==> config.mk <==
export PLATFORM = ihp-sg13g2
export DESIGN_NAME = fifo_read_ctrl
export DESIGN_NICKNAME = d
export VERILOG_FILES = /design/src/rtl/fifo_read_ctrl.sv
export SDC_FILE = /design/constraint.sdc
export NUM_CORES = 1
export LEC_CHECK = 0
export BUFFER_PORTS_ARGS = -buffer_cell sg13g2_buf_2
export CORE_MARGIN = 18
export CORE_UTILIZATION = 54
export DETAILED_ROUTE_END_ITERATION = 6
export MAX_ROUTING_LAYER = Metal4
export PLACE_DENSITY = 0.81
export SLEW_MARGIN = 0
export SYNTH_ARGS = -nofsm -noshare
export SYNTH_HDL_FRONTEND = slang
export SYNTH_SLANG_ARGS = --single-unit
==> constraint.sdc <==
create_clock -name r_clk -period 2 [get_ports r_clk]
set_clock_uncertainty 0.1 [all_clocks]
set_input_delay 0.2 -clock r_clk [delete_from_list [all_inputs] [get_ports r_clk]]
set_output_delay 0.2 -clock r_clk [all_outputs]
set_load 0.01 [all_outputs]
==> src/rtl/fifo_read_ctrl.sv <==
// Read-domain controller of the asynchronous FIFO.
// Brings the write pointer into r_clk through a two-flop synchroniser and
// derives empty and rd_level from it. Issues reads to the registered-output
// memory and hides that one-cycle latency behind a two-entry skid buffer.
// Returns the Gray-coded read pointer to the write domain.
module fifo_read_ctrl #(
   parameter int ADDR_W = 4,
   parameter int DATA_W = 16
) (
   input  logic              r_clk,
   input  logic              r_rst_n,
   input  logic [ADDR_W:0]   w_ptr_gray,
   output logic [ADDR_W:0]   r_ptr_gray,
   output logic [ADDR_W-1:0] mem_r_add,
   output logic              mem_r_en,
   output logic              mem_empty,
   input  logic [DATA_W-1:0] mem_r_data,
   output logic [DATA_W-1:0] m_data,
   output logic              m_valid,
   input  logic              m_ready,
   output logic              empty,
   output logic [ADDR_W:0]   rd_level
);

   localparam int PW = ADDR_W + 1;

   logic [PW-1:0]     wq1_gray;
   logic [PW-1:0]     wq2_gray;
   logic [PW-1:0]     wq2_bin;
   logic [PW-1:0]     rbin;
   logic [PW-1:0]     rbin_next;
   logic [PW-1:0]     rgray_next;
   logic              inflight;
   logic [1:0]        occ;
   logic [DATA_W-1:0] buf_tail;
   logic              pop;
   logic [2:0]        commit;

   // Two-flop synchroniser; w_ptr_gray is sampled nowhere else in r_clk
   always_ff @(posedge r_clk or negedge r_rst_n) begin
      if (!r_rst_n) begin
         wq1_gray <= '0;
         wq2_gray <= '0;
      end else begin
         wq1_gray <= w_ptr_gray;
         wq2_gray <= wq1_gray;
      end
   end

   // Gray to binary: each binary bit is the XOR of all Gray bits at or above it
   always_comb begin
      wq2_bin = '0;
      for (int i = 0; i < PW; i++) begin
         wq2_bin[i] = ^(wq2_gray >> i);
      end
   end

   // Issue a read only while the words already owed to the buffer leave room
   always_comb begin
      pop        = m_valid & m_ready;
      commit     = {1'b0, occ} + {2'b00, inflight} - {2'b00, pop};
      mem_r_en   = ~empty & (commit < 3'd2);
      rbin_next  = rbin + {{ADDR_W{1'b0}}, mem_r_en};
      rgray_next = rbin_next ^ (rbin_next >> 1);
   end

   assign mem_r_add = rbin[ADDR_W-1:0];
   assign mem_empty = empty;
   assign m_valid   = (occ != 2'd0);
   assign rd_level  = wq2_bin - rbin;

   // Read pointer, its Gray copy, the empty flag and the read-latency tracker
   always_ff @(posedge r_clk or negedge r_rst_n) begin
      if (!r_rst_n) begin
         rbin       <= '0;
         r_ptr_gray <= '0;
         empty      <= 1'b1;
         inflight   <= 1'b0;
      end else begin
         rbin       <= rbin_next;
         r_ptr_gray <= rgray_next;
         empty      <= (rgray_next == wq2_gray);
         inflight   <= mem_r_en;
      end
   end

   // Two-entry in-order skid buffer; m_data is the head, buf_tail the second slot
   always_ff @(posedge r_clk or negedge r_rst_n) begin
      if (!r_rst_n) begin
         occ      <= 2'd0;
         m_data   <= '0;
         buf_tail <= '0;
      end else begin
         case ({inflight, pop})
            2'b11: begin
               if (occ == 2'd2) begin
                  m_data   <= buf_tail;
                  buf_tail <= mem_r_data;
               end else begin
                  m_data <= mem_r_data;
               end
            end
            2'b10: begin
               if (occ == 2'd0) begin
                  m_data <= mem_r_data;
               end else begin
                  buf_tail <= mem_r_data;
               end
               occ <= occ + 2'd1;
            end
            2'b01: begin
               m_data <= buf_tail;
               occ    <= occ - 2'd1;
            end
            default: begin
               occ <= occ;
            end
         endcase
      end
   end

endmodule

Word level (Yosys, flattened, before mapping) --
Index checks and enable logic that the tools add are counted.
Word-level totals: memories 0, flip-flop bits (word level) 56, RAM bits 0, logic and storage cells 47, input bits 24, ROM bits 0, latch bits 0, output and inout bits 34
Operators by class: div/mod/pow operators 0, reductions and logical operators 12, muxes and demuxes 7, equal/unequal tests 8, shift operators 0, $lt $le $gt $ge 1, add/subtract/negate cells 6, multipliers 0, bitwise logic cells 4
Operators with widths (number):
- 16-bit 2-to-1 mux | 4
- 16-bit case mux with 3 select lines | 1
- 16-bit case mux with 2 select lines | 1
- 5-bit parity | 5
- 2-bit equality test (second input constant) | 3
- 2-bit inequality test (second input constant) | 3
- 2-bit nonzero test | 3
- 5-bit by 1-bit adder with 5-bit output | 1
- 5-bit equality test | 1
- 5-bit subtractor | 1
- 5-bit by 4-bit XOR with 5-bit output | 1
- 2-bit case mux with 2 select lines | 1
- 2-bit by 1-bit adder with 3-bit output | 1
- 3-bit by 2-bit < comparator with 1-bit output (second input constant) | 1
- 3-bit AND reduction | 1
- 3-bit nonzero test | 1
- 3-bit by 1-bit subtractor with 3-bit output | 1
- 2-bit by 1-bit adder with 2-bit output (second input constant) | 1
- 1-bit AND | 2
- 2-bit by 1-bit equality test with 1-bit output (second input constant) | 1
- 2-bit logical NOT | 1
- 2-bit AND reduction | 1
- 2-bit by 1-bit subtractor with 2-bit output (second input constant) | 1
- 1-bit inverter | 1

Logic depth before layout (Yosys ltp) --
Gate-level depths: netlist (run 1).
depth after elaboration 8, depth in mapped cells 8, gate-level depth less buffers 7

Worst setup path before layout (run 1) --
OpenSTA, ideal clock, no wires.
path kind register to output, from register wq2_gray[4], to output rd_level[3], data arrival time 1.240 ns, buffers on the path 0, required time 1.700 ns, path slack 0.460 ns, cell stages (with the launch flop) 8, path through dfrbpq_1 > xnor2_1 > xnor2_1 > xor2_1 > o21ai_1 > mux2_2 > o21ai_1 > xor2_1
Between the ends: cells in the longest elaborated chain, start to end 2, elaborated cells between the ends (all ways) 5, classes of those cells add/sub (1); reduce/logical (4)
RTL lines:
- start: declaration | RTL line 28 | logic [PW-1:0] wq2_gray;
- start signal: assignment | RTL line 46 | wq2_gray <= wq1_gray;
- 5-bit parity | RTL line 54 | wq2_bin[i] = ^(wq2_gray >> i);
- 5-bit subtractor * | RTL line 70 | assign rd_level = wq2_bin - rbin;
- end: declaration | RTL line 22 | output logic [ADDR_W:0] rd_level
Mark *: on every way between the ends. The rest lies on a longest branch, timed or not.

Final worst setup path (run 1) --
Ends and elaborated chain as after synthesis.

==> impl_summary.log, run 1 <==
[metrics] result of the run: complete, no violations
[metrics] capture point of the worst path: rd_level[3]
[metrics] Setup Viol. Count Final: 0
[metrics] total routed wire length on the Metal2 layer: 4460 um
[metrics] number of distinct library cells after synthesis: 24
[metrics] max-fanout violation count: 0
[metrics] floorplan die height: 128 um
[metrics] count of pins over their slew limit: 0
[metrics] post-CTS clock slew at the launch and capture registers of the worst setup and hold paths: 50 ps
[metrics] Largest delay share family, worst path: XOR/XNOR gates
[metrics] maximum resistive drop on vdd: 7480 uV
[metrics] total number of vias: 1838
[metrics] cell repeated most along the worst path: sg13g2_xnor2_1
[metrics] final std cells w/o fill: between 300 and 400
[metrics] total half-perimeter wirelength after legalization and detailed placement: slightly below 6000 um
[metrics] largest stage delay on the critical path: 210 ps
[metrics] Detailed Route WL: between 7000 and 8000 um
[metrics] vias per std cell: 5.73
[metrics] top flip-flop cell by instance count after synthesis: sg13g2_dfrbpq_1
[metrics] TritonCTS buffer count: 9
[metrics] Min Clock Period, post-route: about 1800 ps
[metrics] worst endpoint data arrival time: 1550 ps
[metrics] mean instance size in the synthesized netlist: 19.5 um2
[metrics] First DRT Iteration DRCs: 73
[metrics] leakage power summed over all cells: 215 nW
[metrics] post-synthesis cell area: between 4000 and 5000 um2
[metrics] reg2reg end: empty
[metrics] detailed-route DRC error count: 0
[metrics] Inserted Diodes: 0
[metrics] total I/O pin count: 58
[metrics] number of cells on the worst reg-to-reg path: 7
[metrics] share of Yosys cell area claimed by the top area cell type: 0.588
[metrics] Ys Warns: 1
[metrics] area fraction in compound gates after synthesis: 0.0986
[metrics] CORE AREA: 8320 um2
[metrics] category of the worst setup path capture point: output pin
[metrics] number of endpoints with negative hold slack in the final report: 0
[metrics] vias in the first global route: 1915
[metrics] parity-gate share of the synthesized area counting xor and xnor cells: 0.0823
[metrics] average wire per cell in the routed design: between 20 and 25 um
[metrics] cell count of the worst hold path: 2
[metrics] tap cells: 0
[metrics] Final Net Count: 346
[metrics] initial standard-cell utilization of the core: 0.551
[metrics] Buf/Inv on CP: 2
[metrics] startpoint type of the worst setup path: flop
[metrics] width of the die: 128 um
[metrics] Least-Margin Pin Slew: 300 ps
[metrics] Rel. slew slack: 0.880
[metrics] clock sink count: 55
[metrics] Worst Path Class, Setup: flop to output pin
[metrics] Hold/Removal Path Class: input pin to flop
[metrics] count of buffers inserted at the top-level ports: 57
[metrics] Register-to-Register Setup Slack: 490 ps
[metrics] crit path launch: wq2_gray[4]
[metrics] source of the worst register-to-register timing path: inflight
[metrics] remaining antenna violation count: 0
[metrics] overall routing resource usage: 0.0946
[metrics] Synth Register Bits: 55
[metrics] initial antenna violation count: 0
[metrics] TritonCTS clock tree: done
[metrics] number of search-and-repair iterations in the first detailed-routing pass: 4
[metrics] largest cells by area after synthesis: sg13g2_dfrbpq_1 (59%), sg13g2_a21oi_1 (7.5%), sg13g2_mux2_1 (7.1%)
[metrics] Clock Tree Buf Depth: 2
[metrics] insertion delay of the later-clocked pin in the worst-skew pair: 230 ps
[metrics] areal power density over the cells: 786 nW/um2
[metrics] pin count of the biggest net entering global routing: 9
[metrics] total Metal3 wirelength after detailed routing: 3110 um
[metrics] critical-path cell with the highest stage delay: sg13g2_dfrbpq_2
[metrics] gr ovfl total: 0
[metrics] number of instances in the synthesized netlist: between 200 and 250
[metrics] DIE AREA: between 15000 and 20000 um2
[metrics] net count after synthesis: approximately 260
[metrics] proportion of layout cells with a drive suffix above 1: 0.224
[metrics] leading area contributor after synthesis: sg13g2_dfrbpq_1
[metrics] part of the Yosys area used for sequential elements: 0.588
[metrics] unrepaired setup endpoints after global routing: no
[metrics] mux cell area share after synthesis: 0.0756
[metrics] first-pass GRT wire length: 12200 um
[metrics] placer congestion estimate: 0.610
[metrics] amount of wire on Metal4 after detailed routing: roughly 130 um
[metrics] Worst Path Max Fanout: 3
[metrics] Fin Setup TNS: 0 ps
[metrics] synthesis-to-finish area growth: 18.3%
[metrics] number of instances in the placed design: 303
[metrics] logic depth of the worst setup path including buffers: 9
[metrics] combinational family with the most area after synthesis: simple AND/OR/NAND/NOR gates
[metrics] post-synthesis share of cell area spent on and, or, nand and nor gates: 0.125
[metrics] maximum operating frequency: 541 MHz
[metrics] final period utilization: 0.925
[metrics] number of levels the H-tree was split into: 3
[metrics] MaxCap Viol Count: 0
[metrics] clock root buffer master: sg13g2_buf_4
[metrics] site row count: 24
[metrics] Crit path required time: 1700 ps
[metrics] crit-path cells: xnor2_1 > xnor2_1 > xor2_1 > o21ai_1 > buf_2 > xnor2_1 > o21ai_1 > xor2_1 > buf_2
## cells in the mapped netlist, types with 3 or more instances
cell type / number
sg13g2_dfrbpq_1: 55
sg13g2_a21oi_1: 38
sg13g2_nor2_1: 24
sg13g2_nor2b_1: 20
sg13g2_mux2_1: 18
sg13g2_xnor2_1: 15
sg13g2_buf_1: 14
sg13g2_xor2_1: 11
sg13g2_nand2_1: 8
sg13g2_o21ai_1: 5
sg13g2_inv_1: 4
sg13g2_nand3_1: 4
sg13g2_a22oi_1: 3
sg13g2_and2_1: 3
## cell families (layout without fill, tap and decap cells)
logic type,Yosys count,count (layout)
buf+inv,19,105
compound gates,48,48
xor+xnor,26,26
flops,55,55
mux,19,19
simple gates,68,68
## sequential cells by signal, indices dropped and copies added (netlist names)
register and count:
buf_tail 16, empty 1, inflight 1, m_data 16
occ 2, r_ptr_gray 5, rbin 4, wq1_gray 5
wq2_gray 5
## per-stage QoR
stage	instance area, um2	utilization	setup slack [ps]	total power, mW	hold WS (ps)
6_report	5420	0.652	151	4.26	67.6
5_1_grt	5420	0.652	24.9	4.52	45.0
4_1_cts	5390	0.648	1.03	4.28	59.3
3_5_place_dp	5170	0.622	268	3.89	86.2
3_3_place_gp	5170	0.622	332	3.84	84.0
2_1_floorplan	4580	-	460	3.34	83.6
## worst min path at each step
stage                               from           end
after CTS                 mem_r_data[12]  buf_tail[12]
after detailed placement     wq1_gray[2]   wq2_gray[2]
after global routing      mem_r_data[15]  buf_tail[15]
final                      mem_r_data[5]   buf_tail[5]
after global placement       wq1_gray[1]   wq2_gray[1]
after floorplan              wq1_gray[0]   wq2_gray[0]
## layout by cell type, fill, tap and decap left out
cell                  synthesis  layout
sg13g2_a21oi_1               38      38
sg13g2_a21oi_2                1       1
sg13g2_a221oi_1               1       1
sg13g2_a22oi_1                3       3
sg13g2_and2_1                 3       3
sg13g2_and3_1                 2       2
sg13g2_buf_1                 14      27
sg13g2_buf_2                  0      59
sg13g2_buf_4                  1       9
sg13g2_dfrbpq_1              55      53
sg13g2_dfrbpq_2               0       2
sg13g2_dlygate4sd3_1          0       5
sg13g2_inv_1                  4       5
sg13g2_mux2_1                18      18
sg13g2_mux2_2                 1       1
sg13g2_nand2_1                8       8
sg13g2_nand2b_1               2       2
sg13g2_nand3_1                4       4
sg13g2_nand3b_1               1       1
sg13g2_nor2_1                24      24
sg13g2_nor2b_1               20      20
sg13g2_nor3_1                 1       1
sg13g2_o21ai_1                5       5
sg13g2_or2_1                  2       2
sg13g2_or4_1                  1       1
sg13g2_xnor2_1               15      15
sg13g2_xor2_1                11      11
## area by class of cell
class,instances,area [um2]
inverters,4,21.8
flip-flops and latches,55,2700
fillers,409,2900
clock buffers,9,131
multi-input cells,161,1750
repair buffers,91,813
clock inverters,1,5.44
## timing repair
| item | in CTS | in global routing |
|---|---|---|
| setup buffers | 0 | 3 |
| hold buffers | 5 | 0 |
| resized for setup | 0 | 2 |
| endpoints found under the setup margin | 0 | 2 |
| endpoints found under the hold margin | 5 | 0 |
## worst reg2reg max path, delay by kind of cell, from the launching register on
| kind | cells | stage delay [ps] |
|---|---|---|
| DFF | 1 | 240 |
| xor gates and xnor gates | 1 | 130 |
| AOI/OAI and AO/OA | 2 | 230 |
| and+or+nand+nor | 4 | 690 |
## per-layer routing
metal,GRT usage,up-vias,part of all wire
Metal5,-,-,0
Metal4,0.00235,0,0.017
Metal3,0.0969,27,0.40
Metal2,0.184,809,0.58
Metal1,-,1002,-
## report_power, final
| group | switching [mW] | internal (mW) | total [mW] |
|---|---|---|---|
| Sequential | 0.188 | 2.13 | 2.31 |
| Clock | 0.216 | 0.167 | 0.384 |
| Combinational | 0.752 | 0.808 | 1.56 |
No activity file was read; power rests on OpenSTA's default activity.
==> run 2: changes to the inputs <==
--- a/config.mk
+++ b/config.mk
@@ -6,11 +6,14 @@
 export NUM_CORES = 1
 export LEC_CHECK = 0
 export BUFFER_PORTS_ARGS = -buffer_cell sg13g2_buf_2
+export CELL_PAD_IN_SITES_DETAIL_PLACEMENT = 0
+export CELL_PAD_IN_SITES_GLOBAL_PLACEMENT = 1
 export CORE_MARGIN = 18
-export CORE_UTILIZATION = 54
+export CORE_UTILIZATION = 44
+export CTS_BUF_LIST = sg13g2_buf_16
 export DETAILED_ROUTE_END_ITERATION = 6
 export MAX_ROUTING_LAYER = Metal4
-export PLACE_DENSITY = 0.81
+export PLACE_DENSITY_LB_ADDON = 0.1
 export SLEW_MARGIN = 0
 export SYNTH_ARGS = -nofsm -noshare
 export SYNTH_HDL_FRONTEND = slang
==> run 2 against run 1 <==
  * Clock power rose by 150%
  * Global-route usage down 1.4 points
  * Hold slack worse by 42 ps
  * Die area grew 16%
  * Critical path depth unchanged
  * Combinational power hardly changed
  * Critical endpoint unchanged
  * Largest cell class unchanged
  * Largest power group unchanged
  * Highest routed layer unchanged
==> impl_summary.log, run 2 (same netlist as run 1, synthesis figures left out) <==
[metrics] Worst Path Max Fanout: 4 (+1)
[metrics] post-CTS clock slew at the launch and capture registers of the worst setup and hold paths: 20 ps (-30 ps)
[metrics] Fin Setup TNS: 0 ps (unchanged)
[metrics] total I/O pin count: 58 (unchanged)
[metrics] remaining antenna violation count: 0 (unchanged)
[metrics] most common cell after layout, fill and taps aside: sg13g2_buf_2
[metrics] Worst Setup Slack post-DPL: 212 ps (-55.9 ps)
[metrics] Rel. slew slack: 0.905 (+0.0248)
[metrics] pin count of the biggest net entering global routing: 9 (unchanged)
[metrics] synthesis-to-finish area growth: 22.6%
[metrics] unrepaired setup endpoints after global routing: no
[metrics] critical-path cell with the highest stage delay: sg13g2_dfrbpq_1
[metrics] Setup Viol. Count Final: 0 (unchanged)
[metrics] First DRT Iteration DRCs: 108 (+48%)
[metrics] proportion of layout cells with a drive suffix above 1: 0.224 (-0.000324)
[metrics] crit-path cells: xnor2_1 > xnor2_1 > xor2_1 > o21ai_1 > buf_2 > xnor2_1 > o21ai_1 > xor2_1 > buf_2
[metrics] DIE AREA: 19100 um2 (+16%)
[metrics] TritonCTS clock tree: done
[metrics] site row count: 26 (+8.3%)
[metrics] worst endpoint data arrival time: 1560 ps (about the same)
[metrics] final hold slack: 25.3 ps (-42.3 ps)
[metrics] count of pins over their slew limit: 0 (unchanged)
[metrics] average wire per cell in the routed design: 24.2 um (+0.70%)
[metrics] Inserted Diodes: 0 (unchanged)
[metrics] number of search-and-repair iterations in the first detailed-routing pass: 4 (unchanged)
[metrics] Detailed Route WL: 7660 um (-0.56%)
[metrics] startpoint type of the worst setup path: flop
[metrics] Worst Path Class, Setup: flop to output pin
[metrics] vias in the first global route: 2003 (+4.6%)
[metrics] total number of vias: 1794 (-2.4%)
[metrics] Least-Margin Pin Slew: 238 ps (-62.3 ps)
[metrics] first-pass GRT wire length: 12300 um (+0.65%)
[metrics] vias per std cell: 5.66 (-1.2%)
[metrics] Post-CTS Hold Buffers: 0 (-5)
[metrics] cell repeated most along the worst path: sg13g2_xnor2_1
[metrics] final period utilization: 0.928 (+0.00360)
[metrics] number of gates given a new drive strength after cts: 0 (unchanged)
[metrics] MaxCap Viol Count: 0 (unchanged)
[metrics] placer congestion estimate: 0.600 (-1.7%)
[metrics] areal power density over the cells: 859 nW/um2 (+9.4%)
[metrics] Largest delay share family, worst path: XOR/XNOR gates
[metrics] result of the run: complete, no violations
[metrics] post-route total power: 4.83 mW (+13%)
[metrics] Final Net Count: 342 (-1.2%)
[metrics] floorplan die height: 138 um (+7.8%)
[metrics] biggest regs: buf_tail: 16 flops, m_data: 16 flops
[metrics] maximum operating frequency: 539 MHz (-0.39%)
[metrics] TritonCTS buffer count: 9 (unchanged)
[metrics] insertion delay of the later-clocked pin in the worst-skew pair: 160 ps (-70 ps)
[metrics] buffer count from post-CTS setup fixing: 0 (unchanged)
[metrics] number of instances in the placed design: 303 (unchanged)
[metrics] leakage power summed over all cells: 310 nW (+44%)
[metrics] maximum resistive drop on vdd: 6380 uV (-15%)
[metrics] category of the worst setup path capture point: output pin
[metrics] final std cells w/o fill: 317 (-1.2%)
[metrics] Crit path required time: 1700 ps (about the same)
[metrics] total half-perimeter wirelength after legalization and detailed placement: 5960 um (+0.15%)
[metrics] width of the die: 138 um (+7.8%)
[metrics] count of buffers inserted at the top-level ports: 57 (unchanged)
[metrics] largest stage delay on the critical path: 210 ps (about the same)
[metrics] number of levels the H-tree was split into: 3 (unchanged)
[metrics] Hold/Removal Path Class: input pin to flop
[metrics] Min Clock Period, post-route: 1860 ps (+7.19 ps)
[metrics] CORE AREA: 10000 um2 (+20%)
[metrics] Buf/Inv on CP: 2 (unchanged)
[metrics] clock sink count: 55 (unchanged)
[metrics] detailed-route DRC error count: 0 (unchanged)
[metrics] crit path setup slack, layout: 143 ps (-7.19 ps)
[metrics] gr ovfl total: 0 (unchanged)
[metrics] Clock Tree Buf Depth: 2 (unchanged)
[metrics] clock root buffer master: sg13g2_buf_16
[metrics] initial antenna violation count: 0 (unchanged)
[metrics] tap cells: 0 (unchanged)
[metrics] most frequent cells in the layout: sg13g2_buf_2 (60), sg13g2_dfrbpq_1 (55), sg13g2_a21oi_1 (38)
[metrics] number of endpoints with negative hold slack in the final report: 0 (unchanged)
[metrics] max-fanout violation count: 0 (unchanged)
[metrics] initial standard-cell utilization of the core: 0.458 (-0.0928)
[metrics] overall routing resource usage: 0.0803 (-0.0143)
==> run 2: changes by cell type in the layout (fill, tap and decap cells not counted) <==
cell                  change
sg13g2_dfrbpq_1           +2
sg13g2_buf_16             +9
sg13g2_buf_4              -9
sg13g2_buf_2              +1
sg13g2_dlygate4sd3_1      -5
sg13g2_dfrbpq_2           -2
==> run 2: path summary, 6_finish.rpt <==
kind	startpoint	endpoint	slack, ps	cells past startpoint
setup / recovery	wq2_gray[4]	rd_level[3]	140	9
hold / removal	w_ptr_gray[4]	wq1_gray[4]	30	1
setup reg to reg	inflight	empty	480	7
hold reg to reg	wq1_gray[3]	wq2_gray[3]	90	0
max in group asynchronous	r_rst_n	m_data[7]	1110	3
min in group asynchronous	r_rst_n	r_ptr_gray[3]	160	1
==> run 2: worst reg2reg max path, stage delays in order (launching register included) <==
cell	delay [ps]
sg13g2_dfrbpq_1	230
sg13g2_nor2b_1	160
sg13g2_or2_1	130
sg13g2_a21oi_1	160
sg13g2_nor2_1	170
sg13g2_xnor2_1	130
sg13g2_a221oi_1	100
sg13g2_or4_1	220
==> run 2: metrics by stage <==
step / cell area (um2) / util
2_1_floorplan: 4580 / -
3_3_place_gp: 5180 / 0.518
3_5_place_dp: 5180 / 0.518
4_1_cts: 5590 / 0.559
5_1_grt: 5620 / 0.562
6_report: 5620 / 0.562
==> run 2: power breakdown <==
part	internal (mW)	switching, mW
clock	0.655	0.301
sequential	2.13	0.176
combinational	0.814	0.749
total	3.60	1.23
==> run 2: cell type report <==
| cell class | count | area, um2 |
|---|---|---|
| clock buffers | 9 | 408 |
| clock inverters | 1 | 5.44 |
| fillers | 558 | 4380 |
| inverters | 4 | 21.8 |
| multi-input cells | 161 | 1750 |
| flip-flops and latches | 55 | 2690 |
| repair buffers | 87 | 740 |
==> run 2: per-layer routing <==
layer | track usage | wire length, um
Metal2 | 0.135 | 4010
Metal5 | - | 0
Metal3 | 0.0993 | 3610
Metal4 | 0 | 33
